[config.mk]
export PLATFORM = ihp-sg13g2
export DESIGN_NAME = sid_write_sched
export DESIGN_NICKNAME = d
export VERILOG_FILES = /design/src/rtl/sid_write_sched.sv
export SDC_FILE = /design/constraint.sdc
export NUM_CORES = 1
export LEC_CHECK = 0
export ABC_AREA = 1
export BUFFER_PORTS_ARGS = -buffer_cell sg13g2_buf_2
export CAP_MARGIN = 5
export CORE_ASPECT_RATIO = 1.75
export CORE_MARGIN = 30
export CORE_UTILIZATION = 33
export DETAILED_ROUTE_END_ITERATION = 7
export GPL_TIMING_DRIVEN = 0
export MAX_ROUTING_LAYER = Metal4
export PLACE_DENSITY = 0.47
export SYNTH_ARGS = -nofsm -noshare
export SYNTH_HDL_FRONTEND = slang
export SYNTH_SLANG_ARGS = --single-unit
[constraint.sdc]
create_clock -name clk -period 3 [get_ports clk]
set_clock_uncertainty 0.15 [all_clocks]
set_input_delay 0.3 -clock clk [delete_from_list [all_inputs] [get_ports clk]]
set_output_delay 0.3 -clock clk [all_outputs]
set_load 0.05 [all_outputs]
[src/rtl/sid_write_sched.sv]
// sid_write_sched
// ----------------
// Timed write scheduler placed in front of a SID core. The host queues
// {delay, addr, data} entries in a small FIFO; each entry is popped in order,
// waits for its delay measured in clkEn ticks, then drives a single-cycle
// write strobe towards the SID core.
//
// Ports
//   clk       master clock, all logic on the rising edge
//   rst       asynchronous active-high reset
//   clkEn     1 MHz tick enable (same tick the SID core uses)
//   iValid    host entry valid; accepted on an edge where oReady is high
//   oReady    FIFO can accept an entry this cycle
//   iDelay    clkEn ticks to wait before the entry's write issues
//   iAddr     SID register address of the entry
//   iData     SID register data of the entry
//   iFlush    discard queued entries and abort any waiting entry
//   iHold     freeze the delay countdown (player pause)
//   oSidWE    registered write strobe to the SID core
//   oSidAddr  registered write address to the SID core
//   oSidData  registered write data to the SID core
//   oLevel    FIFO occupancy
//   oBusy     FIFO non-empty or scheduler not idle
module sid_write_sched #(
    parameter int DEPTH   = 8,
    parameter int DELAY_W = 16
) (
    input  logic                     clk,
    input  logic                     rst,
    input  logic                     clkEn,
    input  logic                     iValid,
    output logic                     oReady,
    input  logic [DELAY_W-1:0]       iDelay,
    input  logic [4:0]               iAddr,
    input  logic [7:0]               iData,
    input  logic                     iFlush,
    input  logic                     iHold,
    output logic                     oSidWE,
    output logic [4:0]               oSidAddr,
    output logic [7:0]               oSidData,
    output logic [$clog2(DEPTH):0]   oLevel,
    output logic                     oBusy
);

    localparam int AW = $clog2(DEPTH);
    localparam int LW = AW + 1;
    // Stored entry layout: {delay, addr[4:0], data[7:0]}
    localparam int EW = DELAY_W + 13;

    localparam logic [DELAY_W-1:0] CNT_ZERO = {DELAY_W{1'b0}};
    localparam logic [DELAY_W-1:0] CNT_ONE  = DELAY_W'(1'b1);
    localparam logic [LW-1:0]      LVL_ZERO = {LW{1'b0}};
    localparam logic [LW-1:0]      LVL_ONE  = LW'(1'b1);
    localparam logic [LW-1:0]      LVL_FULL = LW'(DEPTH);
    localparam logic [AW-1:0]      PTR_ZERO = {AW{1'b0}};
    localparam logic [AW-1:0]      PTR_ONE  = AW'(1'b1);

    typedef enum logic [1:0] {
        IDLE  = 2'd0,
        WAIT  = 2'd1,
        ISSUE = 2'd2
    } state_t;

    logic [EW-1:0]      fifoMem [DEPTH];
    logic [AW-1:0]      wrPtr;
    logic [AW-1:0]      rdPtr;
    logic [LW-1:0]      levelR;

    state_t             stateR;
    state_t             stateN;
    logic [DELAY_W-1:0] countR;
    logic [4:0]         holdAddr;
    logic [7:0]         holdData;

    logic               fifoFull;
    logic               fifoEmpty;
    logic               pushS;
    logic               popS;
    logic               decS;

    logic [EW-1:0]      headEntry;
    logic [DELAY_W-1:0] headDelay;
    logic [4:0]         headAddr;
    logic [7:0]         headData;

    assign fifoFull  = (levelR == LVL_FULL);
    assign fifoEmpty = (levelR == LVL_ZERO);

    // No push-while-full bypass: a pop in the same cycle does not free a slot
    // early, and a flush or reset refuses new entries outright.
    assign oReady = !fifoFull && !iFlush && !rst;
    assign pushS  = iValid && oReady;

    assign headEntry = fifoMem[rdPtr];
    assign headDelay = headEntry[EW-1:13];
    assign headAddr  = headEntry[12:8];
    assign headData  = headEntry[7:0];

    assign oLevel = levelR;
    assign oBusy  = (levelR != LVL_ZERO) || (stateR != IDLE);

    // FIFO storage; contents need no reset because pointers and level define validity
    always_ff @(posedge clk) begin
        if (pushS) begin
            fifoMem[wrPtr] <= {iDelay, iAddr, iData};
        end
    end

    // Scheduler state register
    always_ff @(posedge clk or posedge rst) begin
        if (rst) begin
            stateR <= IDLE;
        end else begin
            stateR <= stateN;
        end
    end

    // Next-state decode plus pop / countdown controls; flush overrides everything
    always_comb begin
        stateN = stateR;
        popS   = 1'b0;
        decS   = 1'b0;
        if (iFlush) begin
            stateN = IDLE;
        end else begin
            case (stateR)
                IDLE: begin
                    if (!fifoEmpty) begin
                        popS = 1'b1;
                        if (headDelay != CNT_ZERO) begin
                            stateN = WAIT;
                        end else begin
                            stateN = ISSUE;
                        end
                    end else begin
                        stateN = IDLE;
                    end
                end
                WAIT: begin
                    if (clkEn && !iHold) begin
                        decS = 1'b1;
                        // A count of zero cannot occur here; treating it as the
                        // final tick keeps the counter from ever wrapping.
                        if (countR <= CNT_ONE) begin
                            stateN = ISSUE;
                        end else begin
                            stateN = WAIT;
                        end
                    end else begin
                        stateN = WAIT;
                    end
                end
                ISSUE: begin
                    stateN = IDLE;
                end
                default: begin
                    stateN = IDLE;
                end
            endcase
        end
    end

    // FIFO pointers, occupancy and the holding registers of the active entry
    always_ff @(posedge clk or posedge rst) begin
        if (rst) begin
            wrPtr    <= PTR_ZERO;
            rdPtr    <= PTR_ZERO;
            levelR   <= LVL_ZERO;
            countR   <= CNT_ZERO;
            holdAddr <= 5'd0;
            holdData <= 8'd0;
        end else if (iFlush) begin
            wrPtr  <= PTR_ZERO;
            rdPtr  <= PTR_ZERO;
            levelR <= LVL_ZERO;
            countR <= CNT_ZERO;
        end else begin
            if (pushS) begin
                wrPtr <= wrPtr + PTR_ONE;
            end
            if (popS) begin
                rdPtr <= rdPtr + PTR_ONE;
            end
            case ({pushS, popS})
                2'b10:   levelR <= levelR + LVL_ONE;
                2'b01:   levelR <= levelR - LVL_ONE;
                default: levelR <= levelR;
            endcase
            if (popS) begin
                countR   <= headDelay;
                holdAddr <= headAddr;
                holdData <= headData;
            end else if (decS && (countR != CNT_ZERO)) begin
                countR <= countR - CNT_ONE;
            end
        end
    end

    // Registered SID write port: the strobe is high exactly while in ISSUE.
    // A zero-delay entry goes straight from the FIFO head to the port because
    // the holding registers load on the same edge.
    always_ff @(posedge clk or posedge rst) begin
        if (rst) begin
            oSidWE   <= 1'b0;
            oSidAddr <= 5'd0;
            oSidData <= 8'd0;
        end else begin
            oSidWE <= (stateN == ISSUE);
            if (stateN == ISSUE) begin
                oSidAddr <= popS ? headAddr : holdAddr;
                oSidData <= popS ? headData : holdData;
            end
        end
    end

endmodule

==> impl_metrics.csv, run 1 <==
group,metric,value,unit
routing,detail_route.wirelength,73800,um
cts,cts_buffers,45,
setup_path,crit_type,"reg2reg",
hold_path,hold_path_depth,2,
yosys,synthSimpleGateAreaFrac,23.9,%
cts,cts_hold_buf,0,
timing,slew_headroom,81.8,%
pwr,total_power,12.6,mW
routing,wl_per_cell,35.3,um
yosys,synth_warnings,1,
hold_path,worstHoldStart,"fifoMem[4][21]$_DFFE_PP_",
layout,drive_above_1_share,11.3,%
cts,cts_tree,"done",
floorplanning,core_area,76900,um2
setup_path,worst_ep_required_time,3.01,ns
cts,cts.htree.levels,3,
hold_path,hold_path.class,"reg2reg",
pwr,ir_drop,0.00607,V
layout,syn_to_final_growth,20.5,%
routing,drtIter0Drc,773,
cts,clockBufferDepth,3,
timing,rsz0062_at_grt,"false",
yosys,synth_seq_cells,286,
routing,drt_first_pass_iters,4,
timing,max_freq,355,MHz
routing,drc_errors,0,
setup_path,r2r_cells,20,
placement,globalplace.congestion,0.611,
global_routing,grt_start_max_net_pins,9,
yosys,seq_area_frac_synth,55.0,%
yosys,post_synth_num_cell_types,29,
cts,insertion_delay,0.28,ns
cts,cts.clk_slew.worst_paths,0.03,ns
floorplanning,taps,0,
setup_path,end_kind,"register",
yosys,yosys.area.top_type,"dfrbpq_1",
pwr,leakagePower,3020,nW
yosys,avgSynthCellArea,15.5,um2
timing,worst_slew_pin_slew,0.456,ns
timing,min_period,2.82,ns
pwr,power_density,411,nW/um2
floorplanning,dieArea,116000,um2
yosys,synth_compound_area_share,13.2,%
timing,drv_slew,0,
global_routing,antenna_found_initial,0,
routing,ant_nets,0,
floorplanning,fp.dieW,270,um
placement,portBuffers,53,
setup_path,start_kind,"register",
routing,vias,12400,
timing,period_share,93.9,%
yosys,synth_area_leaders,"dfrbpq_1, nand2_1, o21ai_1",
setup_path,worst-endpoint-arrival,2.83,ns
global_routing,grt.total_usage,11.6,%
global_routing,grt_pass1_vias,12300,
layout,nets,2120,
cts,root_buffer,"buf_16",
timing,setup_ws,0.184,ns
floorplanning,rows,97,
setup_path,cp_max_fo,8,
timing,fanout_violations,0,
timing,hold_ws,0.135,ns
floorplanning,die_h,428,um
run,cap_violations,0,
global_routing,grt_pass1_wl,104000,um
yosys,syn_area,25500,um2
global_routing,grt_overflow,0,
yosys,synth-xor-area-share,0.0569,%
timing,hold_viol_final,0,
timing,setup-violations-final,0,
yosys,synthMuxAreaShare,0,%
layout,antenna_cells,0,
routing,viasPerCell,5.96,
setup_path,r2r_end,"oSidAddr[2]$_DFFE_PP0P_",
yosys,syn_inst,1646,
yosys,synth_comb_area_leader,"simple AND/OR/NAND/NOR gates",
setup_path,worstReg2RegStart,"rdPtr[2]$_DFFE_PP0P_",
hold_path,hold_path_end,"fifoMem[4][21]$_DFFE_PP_",
layout,fillers,4927,
placement,place_ws,-0.671,ns
yosys,synth_top_area_share,55.0,%
cts,clock_sinks,286,
floorplanning,ios,55,
outcome,outcome,"finished clean",
placement,dp_hpwl,57600,um
floorplanning,start_util,33.2,%
setup_path,rrSetupSlack,0.18,ns
layout by cell type (no fill, tap or decap), types with 62 or more instances in the layout:
cell	n
nand2_1	442
buf_1	140
dfrbpq_1	286
o21ai_1	292
inv_1	118
nand2b_1	62
nor2_1	78
buf_2	87
nand3_1	105
tiehi	232
cell families after synthesis:
logic type,count (synthesis)
other,1
XOR/XNOR,1
AO/OA/AOI/OAI,366
flip-flops,286
AND/OR/NAND/NOR,764
buffers and inverters,228
state kept, by name, indices dropped and copies added (netlist names):
name      cells
oSidData      8
stateR        1
rdPtr         3
holdData      8
holdAddr      5
wrPtr         3
oSidWE        1
oSidAddr      5
countR       16
fifoMem     232
oLevel        4
synth_stat cells (all sizes together):
master and n:
nand4 3, a22oi 16, buf 105, nand2 474, nor3 16, inv 123
nand2b 62, dfrbpq 286, xnor2 1, a21o 2, nor2b 3, o21ai 292
nor2 94, nand3 105, and2 2, tiehi 1, nand3b 2, a21oi 56
nor4 3
per-stage QoR:
step           setup TNS (ns)  utilization (%)  std cells  cell area (um2)
2_1_floorplan               0                -       1877            27200
3_3_place_gp                0             36.0       1930            27700
3_5_place_dp            -9.56             37.0       2036            28400
4_1_cts                     0             39.9       2088            30700
5_1_grt                     0             40.0       2088            30700
6_report                    0             40.0       2088            30700
worst max-delay path, cell delays in order, from the launching register on:
cell and delay, ns:
dfrbpq_1 0.20, buf_16 0.09, buf_2 0.16, inv_8 0.06
buf_8 0.08, buf_2 0.17, buf_8 0.13, buf_1 0.25
nand2b_1 0.11, nand3_1 0.05, nand2_1 0.08, a21oi_2 0.16
nand3_1 0.15, nor2b_2 0.09, nand3_1 0.20, buf_4 0.15
nand2_2 0.06, buf_8 0.10, buf_2 0.15, nand2_2 0.07
nand2_2 0.03
area by class of cell:
cell class | instances | area, um2 | area share [%]
inverter | 123 | 700 | 2.28
clock buffer | 49 | 2220 | 7.23
clock inverter | 1 | 7.26 | 0.0236
timing repair buffer | 161 | 1300 | 4.25
sequential | 286 | 14000 | 45.6
multi-input combinational | 1131 | 9500 | 30.9
buffer | 105 | 1300 | 4.25
tie | 232 | 1680 | 5.48
how the worst max path moves through the flow:
stage                               from                 endpoint  slack [ns]  cells after the start
floorplan                            rst    countR[0]$_DFFE_PP0P_        1.40                      1
global placement    rdPtr[2]$_DFFE_PP0P_  oSidAddr[2]$_DFFE_PP0P_        0.52                     14
detailed placement  rdPtr[2]$_DFFE_PP0P_  oSidAddr[2]$_DFFE_PP0P_       -0.67                     18
CTS                 rdPtr[2]$_DFFE_PP0P_  oSidData[0]$_DFFE_PP0P_       0.007                     16
global route        rdPtr[0]$_DFFE_PP0P_  oSidAddr[1]$_DFFE_PP0P_       0.003                     18
finish              rdPtr[2]$_DFFE_PP0P_  oSidAddr[2]$_DFFE_PP0P_        0.18                     20
what timing repair did:
| action | CTS | global route |
|---|---|---|
| setup endpoints to repair | 26 | 21 |
| gates resized for setup | 8 | 9 |
| setup buffers | 2 | 0 |
| pin swaps | 1 | 1 |
power by group:
group	switching [mW]	internal (mW)
registers	0.183	5.93
logic	1.93	0.982
clock network	1.24	2.38
total	3.36	9.28
layer usage:
metal   wire [um]  vias to the layer above  part of all wire (%)  global-route usage, %
Metal5          0                        -                     0                      -
Metal4       3470                        0                   4.7                  0.412
Metal1          -                     6226                     -                      -
Metal2      40900                     5910                    55                   22.5
Metal3      29400                      305                    40                   11.8
No activity file was read; power rests on OpenSTA's default activity.
==> inputs of run 2 (changes only) <==
--- a/config.mk
+++ b/config.mk
@@ -14,5 +14,6 @@
 export DETAILED_ROUTE_END_ITERATION = 7
+export GPL_ROUTABILITY_DRIVEN = 1
 export GPL_TIMING_DRIVEN = 0
 export MAX_ROUTING_LAYER = Metal4
-export PLACE_DENSITY = 0.47
+export PLACE_DENSITY = 0.49
 export SYNTH_ARGS = -nofsm -noshare
==> constraint.sdc (replaced) <==
create_clock -name clk -period 2.5 [get_ports clk]
set_clock_uncertainty 0.15 [all_clocks]
set_input_delay 0.25 -clock clk [delete_from_list [all_inputs] [get_ports clk]]
set_output_delay 0.25 -clock clk [all_outputs]
set_load 0.1 [all_outputs]
==> impl_metrics.csv, run 2 (synthesis gave the netlist of run 1 again) <==
group,metric,value,unit
setup_path,crit_family,"buffers and inverters",
global_routing,antenna_found_initial,0,
setup_path,worstPathCellList,"buf_16 > buf_8 > buf_8 > buf_4 > buf_8 > buf_4 > buf_2 > buf_1 > buf_2 > buf_2 > a21oi_1 > o21ai_1 > nand3_1 > o21ai_1 > nand2_2 > nand2_2",
layout,multiInputGateArea,9500,um2
floorplanning,start_util,33.2,%
floorplanning,rows,97,
layout,drive_above_1_share,12.1,%
layout,syn_to_final_growth,21.4,%
layout,final_area,31000,um2
placement,place_ws,-1.02,ns
setup_path,rrSetupSlack,0.15,ns
cts,cts_tree,"done",
timing,drv_slew,0,
timing,slew_headroom,84.0,%
placement,place_area,28400,um2
layout,top_register,"fifoMem",
cts,cts_buffers,45,
pwr,ir_drop,0.0120,V
setup_path,cp_max_fo,8,
pwr,total_power,15.5,mW
cts,cts.clk_slew.worst_paths,0.02,ns
setup_path,crit_type,"reg2reg",
routing,drc_errors,0,
hold_path,worstHoldStart,"iFlush",
timing,rsz0062_at_grt,"false",
timing,fanout_violations,0,
setup_path,worst-endpoint-arrival,2.35,ns
timing,hold_viol_final,0,
routing,vias,12600,
setup_path,slowest_delay,0.20,ns
timing,worst_slew_pin_slew,0.402,ns
layout,antenna_cells,0,
setup_path,start_kind,"register",
pwr,leakagePower,3020,nW
setup_path,end_kind,"register",
setup_path,slowest_stage,"dfrbpq_2",
placement,globalplace.congestion,0.606,
hold_path,hold_path.class,"in2reg",
timing,period_share,93.8,%
cts,clock_sinks,286,
setup_path,worst_ep_required_time,2.51,ns
routing,drtIter0Drc,986,
global_routing,grt.total_usage,11.7,%
layout,fillers,4865,
pwr,power_density,499,nW/um2
floorplanning,dieArea,116000,um2
floorplanning,ios,55,
routing,ant_nets,0,
routing,viasPerCell,6.03,
timing,max_freq,426,MHz
timing,hold_ws,0.127,ns
cts,root_buffer,"buf_16",
setup_path,r2r_cells,16,
routing,detail_route.wirelength,74000,um
routing,wl_per_cell,35.3,um
cts,clockBufferDepth,3,
floorplanning,fp.dieW,270,um
layout,seq_area,14000,um2
global_routing,grt_overflow,0,
hold_path,hold_path_depth,3,
outcome,outcome,"finished clean",
setup_path,worstReg2RegStart,"rdPtr[2]$_DFFE_PP0P_",
timing,setup-violations-final,0,
layout,layout_commonest_cell,"nand2_1",
floorplanning,core_area,76900,um2
global_routing,grt_start_max_net_pins,9,
layout,final_cell_mix,"nand2_1, o21ai_1, dfrbpq_1, tiehi, buf_1",
layout,largest_register_ffs,232,
timing,min_period,2.35,ns
run,cap_violations,0,
floorplanning,die_h,428,um
hold_path,hold_path_end,"rdPtr[2]$_DFFE_PP0P_",
setup_path,critPathBufInv,10,
layout,nets,2128,
layout,reg_top3,"fifoMem (232), countR (16)",
placement,portBuffers,53,
floorplanning,taps,0,
routing,drt_first_pass_iters,5,
placement,dp_hpwl,57700,um
global_routing,grt_pass1_wl,105000,um
timing,setup_ws,0.155,ns
cts,cts.htree.levels,3,
cts,insertion_delay,0.28,ns
global_routing,grt_pass1_vias,12600,
setup_path,r2r_end,"oSidAddr[3]$_DFFE_PP0P_",
## run 2: repair_timing
item	CTS	global route
endpoints found under the setup margin	30	18
setup buffers	6	5
endpoints found under the hold margin	0	0
hold buffers	0	0
resized for setup	38	18
pin swaps	3	7
## run 2: power breakdown
| part | switching (mW) | total (mW) | internal [mW] |
|---|---|---|---|
| Clock | 1.46 | 4.32 | 2.85 |
| Combinational | 2.55 | 3.81 | 1.25 |
| Sequential | 0.214 | 7.33 | 7.11 |
## run 2: worst max path at each step
stage                                to  slack, ns                   from  cells after the start
5_1_grt         oSidData[5]$_DFFE_PP0P_      0.007   rdPtr[2]$_DFFE_PP0P_                     16
6_report        oSidAddr[3]$_DFFE_PP0P_       0.15   rdPtr[2]$_DFFE_PP0P_                     16
2_1_floorplan  fifoMem[7][18]$_DFFE_PP_       0.80  oLevel[0]$_DFFE_PP0P_                     12
3_3_place_gp    oSidData[0]$_DFFE_PP0P_       0.13   rdPtr[2]$_DFFE_PP0P_                     14
4_1_cts         oSidAddr[2]$_DFFE_PP0P_      0.006   rdPtr[2]$_DFFE_PP0P_                     19
3_5_place_dp    oSidAddr[2]$_DFFE_PP0P_      -1.02   rdPtr[2]$_DFFE_PP0P_                     18
## run 2: cell type report
| cell class | count | area share, % |
|---|---|---|
| sequential | 286 | 45.3 |
| clock buffer | 49 | 7.18 |
| inverter | 123 | 2.26 |
| clock inverter | 1 | 0.0234 |
| timing repair buffer | 169 | 4.86 |
| tie | 232 | 5.44 |
| multi-input combinational | 1131 | 30.7 |
| buffer | 105 | 4.25 |
## run 2: routing by layer
metal	wire [um]	track usage (%)	vias up
Metal1	-	-	6245
Metal2	40600	22.7	5955
Metal3	28700	11.6	429
Metal4	4660	0.631	0
Metal5	0	-	-
## run 2: worst register-to-register path, stage delays in order, from the launching register on
cell,delay (ns)
dfrbpq_2,0.20
buf_16,0.08
buf_8,0.09
buf_8,0.08
buf_4,0.12
buf_8,0.11
buf_4,0.14
buf_2,0.11
buf_1,0.18
buf_2,0.16
buf_2,0.18
a21oi_1,0.10
o21ai_1,0.06
nand3_1,0.19
o21ai_1,0.17
nand2_2,0.08
nand2_2,0.03
## run 2: stage by stage
stage / cells / util (%) / TNS (ns)
2_1_floorplan: 1877 / - / 0
3_3_place_gp: 1930 / 36.0 / 0
3_5_place_dp: 2035 / 36.9 / -19.95
4_1_cts: 2091 / 40.1 / 0
5_1_grt: 2096 / 40.2 / 0
6_report: 2096 / 40.2 / 0
==> inputs of run 3 (changes only) <==
- CTS_BUF_LIST: default -> sg13g2_buf_4 sg13g2_buf_8
==> impl_metrics.csv, run 3 (synthesis gave the netlist of run 1 again) <==
group,metric,value,unit
outcome,outcome,"finished clean",
timing,period_share,92.0,%
timing,rsz0062_at_grt,"false",
routing,vias,12600,
layout,nets,2127,
routing,drtIter0Drc,909,
routing,highest_layer,"Metal4",
cts,clockBufferDepth,3,
placement,place_area,28400,um2
timing,setup-violations-final,0,
cts,cts.htree.levels,3,
layout,syn_to_final_growth,17.2,%
timing,slew_headroom,84.1,%
floorplanning,die_h,428,um
cts,root_buffer,"buf_8",
cts,cts_buffers,45,
layout,layout_commonest_cell,"nand2_1",
routing,detail_route.wirelength,74000,um
floorplanning,dieArea,116000,um2
hold_path,hold_path.class,"in2reg",
layout,top_register,"fifoMem",
cts,cts_tree,"done",
timing,fanout_violations,0,
routing,wl_per_cell,35.3,um
floorplanning,taps,0,
global_routing,grt_pass1_vias,12600,
placement,dp_hpwl,57700,um
cts,cts.clk_slew.worst_paths,0.04,ns
timing,worst_slew_pin_slew,0.399,ns
floorplanning,fp.dieW,270,um
setup_path,worst-endpoint-arrival,2.33,ns
setup_path,crit_type,"reg2reg",
placement,portBuffers,53,
timing,max_freq,435,MHz
pwr,leakagePower,3060,nW
floorplanning,rows,97,
setup_path,cp_max_fo,8,
layout,final_util,38.8,%
pwr,ir_drop,0.00972,V
floorplanning,ios,55,
floorplanning,core_area,76900,um2
routing,viasPerCell,6.03,
routing,wl_metal4,4620,um
routing,drt_first_pass_iters,5,
routing,drc_errors,0,
setup_path,end_kind,"register",
cts,clock_sinks,286,
cts,insertion_delay,0.31,ns
global_routing,grt_overflow,0,
timing,min_period,2.30,ns
timing,hold_viol_final,0,
setup_path,worst_ep_required_time,2.53,ns
setup_path,start_kind,"register",
global_routing,grt.total_usage,11.7,%
floorplanning,start_util,33.2,%
timing,setup_ws,0.200,ns
run,cap_violations,0,
layout,reg_top3,"fifoMem (232), countR (16)",
placement,globalplace.congestion,0.606,
global_routing,antenna_found_initial,0,
global_routing,grt_pass1_wl,105000,um
pwr,total_power,13.8,mW
layout,final_area,29900,um2
layout,antenna_cells,0,
global_routing,grt_start_max_net_pins,9,
layout,largest_register_ffs,232,
timing,drv_slew,0,
routing,wl_metal2,40400,um
layout,final_cell_mix,"nand2_1, o21ai_1, dfrbpq_1, tiehi, buf_1",
routing,ant_nets,0,
routing,metal3WireLength,28900,um
placement,place_ws,-1.02,ns
pwr,power_density,461,nW/um2
layout,drive_above_1_share,12.1,%
run 3: changes by cell type in the layout (fill, tap and decap cells not counted), sizes merged:
cell	change
buf	-1
run 3: layout make-up:
class	count	area (um2)
fillers	4946	47000
clock inverters	1	7.26
clock buffers	49	1160
inverters	123	700
flip-flops and latches	286	14000
tie cells	232	1680
plain buffers	105	1320
multi-input cells	1131	9500
repair buffers	168	1500
run 3: worst max-delay path: stages (launching register included):
cell and delay (ns):
dfrbpq_2 0.21, buf_16 0.08, buf_8 0.09, buf_8 0.08, buf_4 0.12, buf_8 0.10, buf_4 0.13, buf_2 0.11
buf_1 0.17, buf_2 0.17, buf_4 0.16, nand2_1 0.06, nand3_1 0.05, nand3_1 0.18, o21ai_1 0.20, nand2_2 0.08
nand2_2 0.03
run 3: metrics by stage:
stage / instances / hold slack, ns / TNS [ns]
CTS: 2091 / 0.0617 / 0
detailed placement: 2035 / 0.129 / -19.95
finish: 2095 / 0.0962 / 0
global placement: 1930 / 0.124 / 0
global route: 2095 / 0.0583 / 0
floorplan: 1877 / 0.115 / 0
run 3: worst paths after layout:
| kind | depth (start not counted) | to | slack, ns | from |
|---|---|---|---|---|
| max | 16 | oSidData[0]$_DFFE_PP0P_ | 0.20 | rdPtr[2]$_DFFE_PP0P_ |
| min | 4 | wrPtr[0]$_DFFE_PP0P_ | 0.1 | iValid |
| max reg2reg | 16 | oSidData[0]$_DFFE_PP0P_ | 0.20 | rdPtr[2]$_DFFE_PP0P_ |
| min reg2reg | 2 | fifoMem[7][16]$_DFFE_PP_ | 0.14 | fifoMem[7][16]$_DFFE_PP_ |
| max in group asynchronous | 5 | oSidData[1]$_DFFE_PP0P_ | 1.37 | rst |
| min in group asynchronous | 3 | oSidAddr[3]$_DFFE_PP0P_ | 0.27 | rst |
run 3: where the power goes:
part           internal, mW  total (mW)  switching (mW)
Clock                  1.45        2.68            1.23
Sequential             7.10        7.31           0.214
Combinational          1.25        3.78            2.53
run 3: metal layers:
layer | up-vias | GRT usage (%)
Metal5 | - | -
Metal4 | 0 | 0.464
Metal3 | 442 | 11.7
Metal2 | 5946 | 22.8
Metal1 | 6238 | -
run 3: what timing repair did:
item | 4_1_cts | 5_1_grt
hold endpoints to repair | 0 | 0
pin swaps | 3 | 6
setup buffers | 6 | 4
gates resized for setup | 38 | 18
hold buffers | 0 | 0
endpoints found under the setup margin | 30 | 20
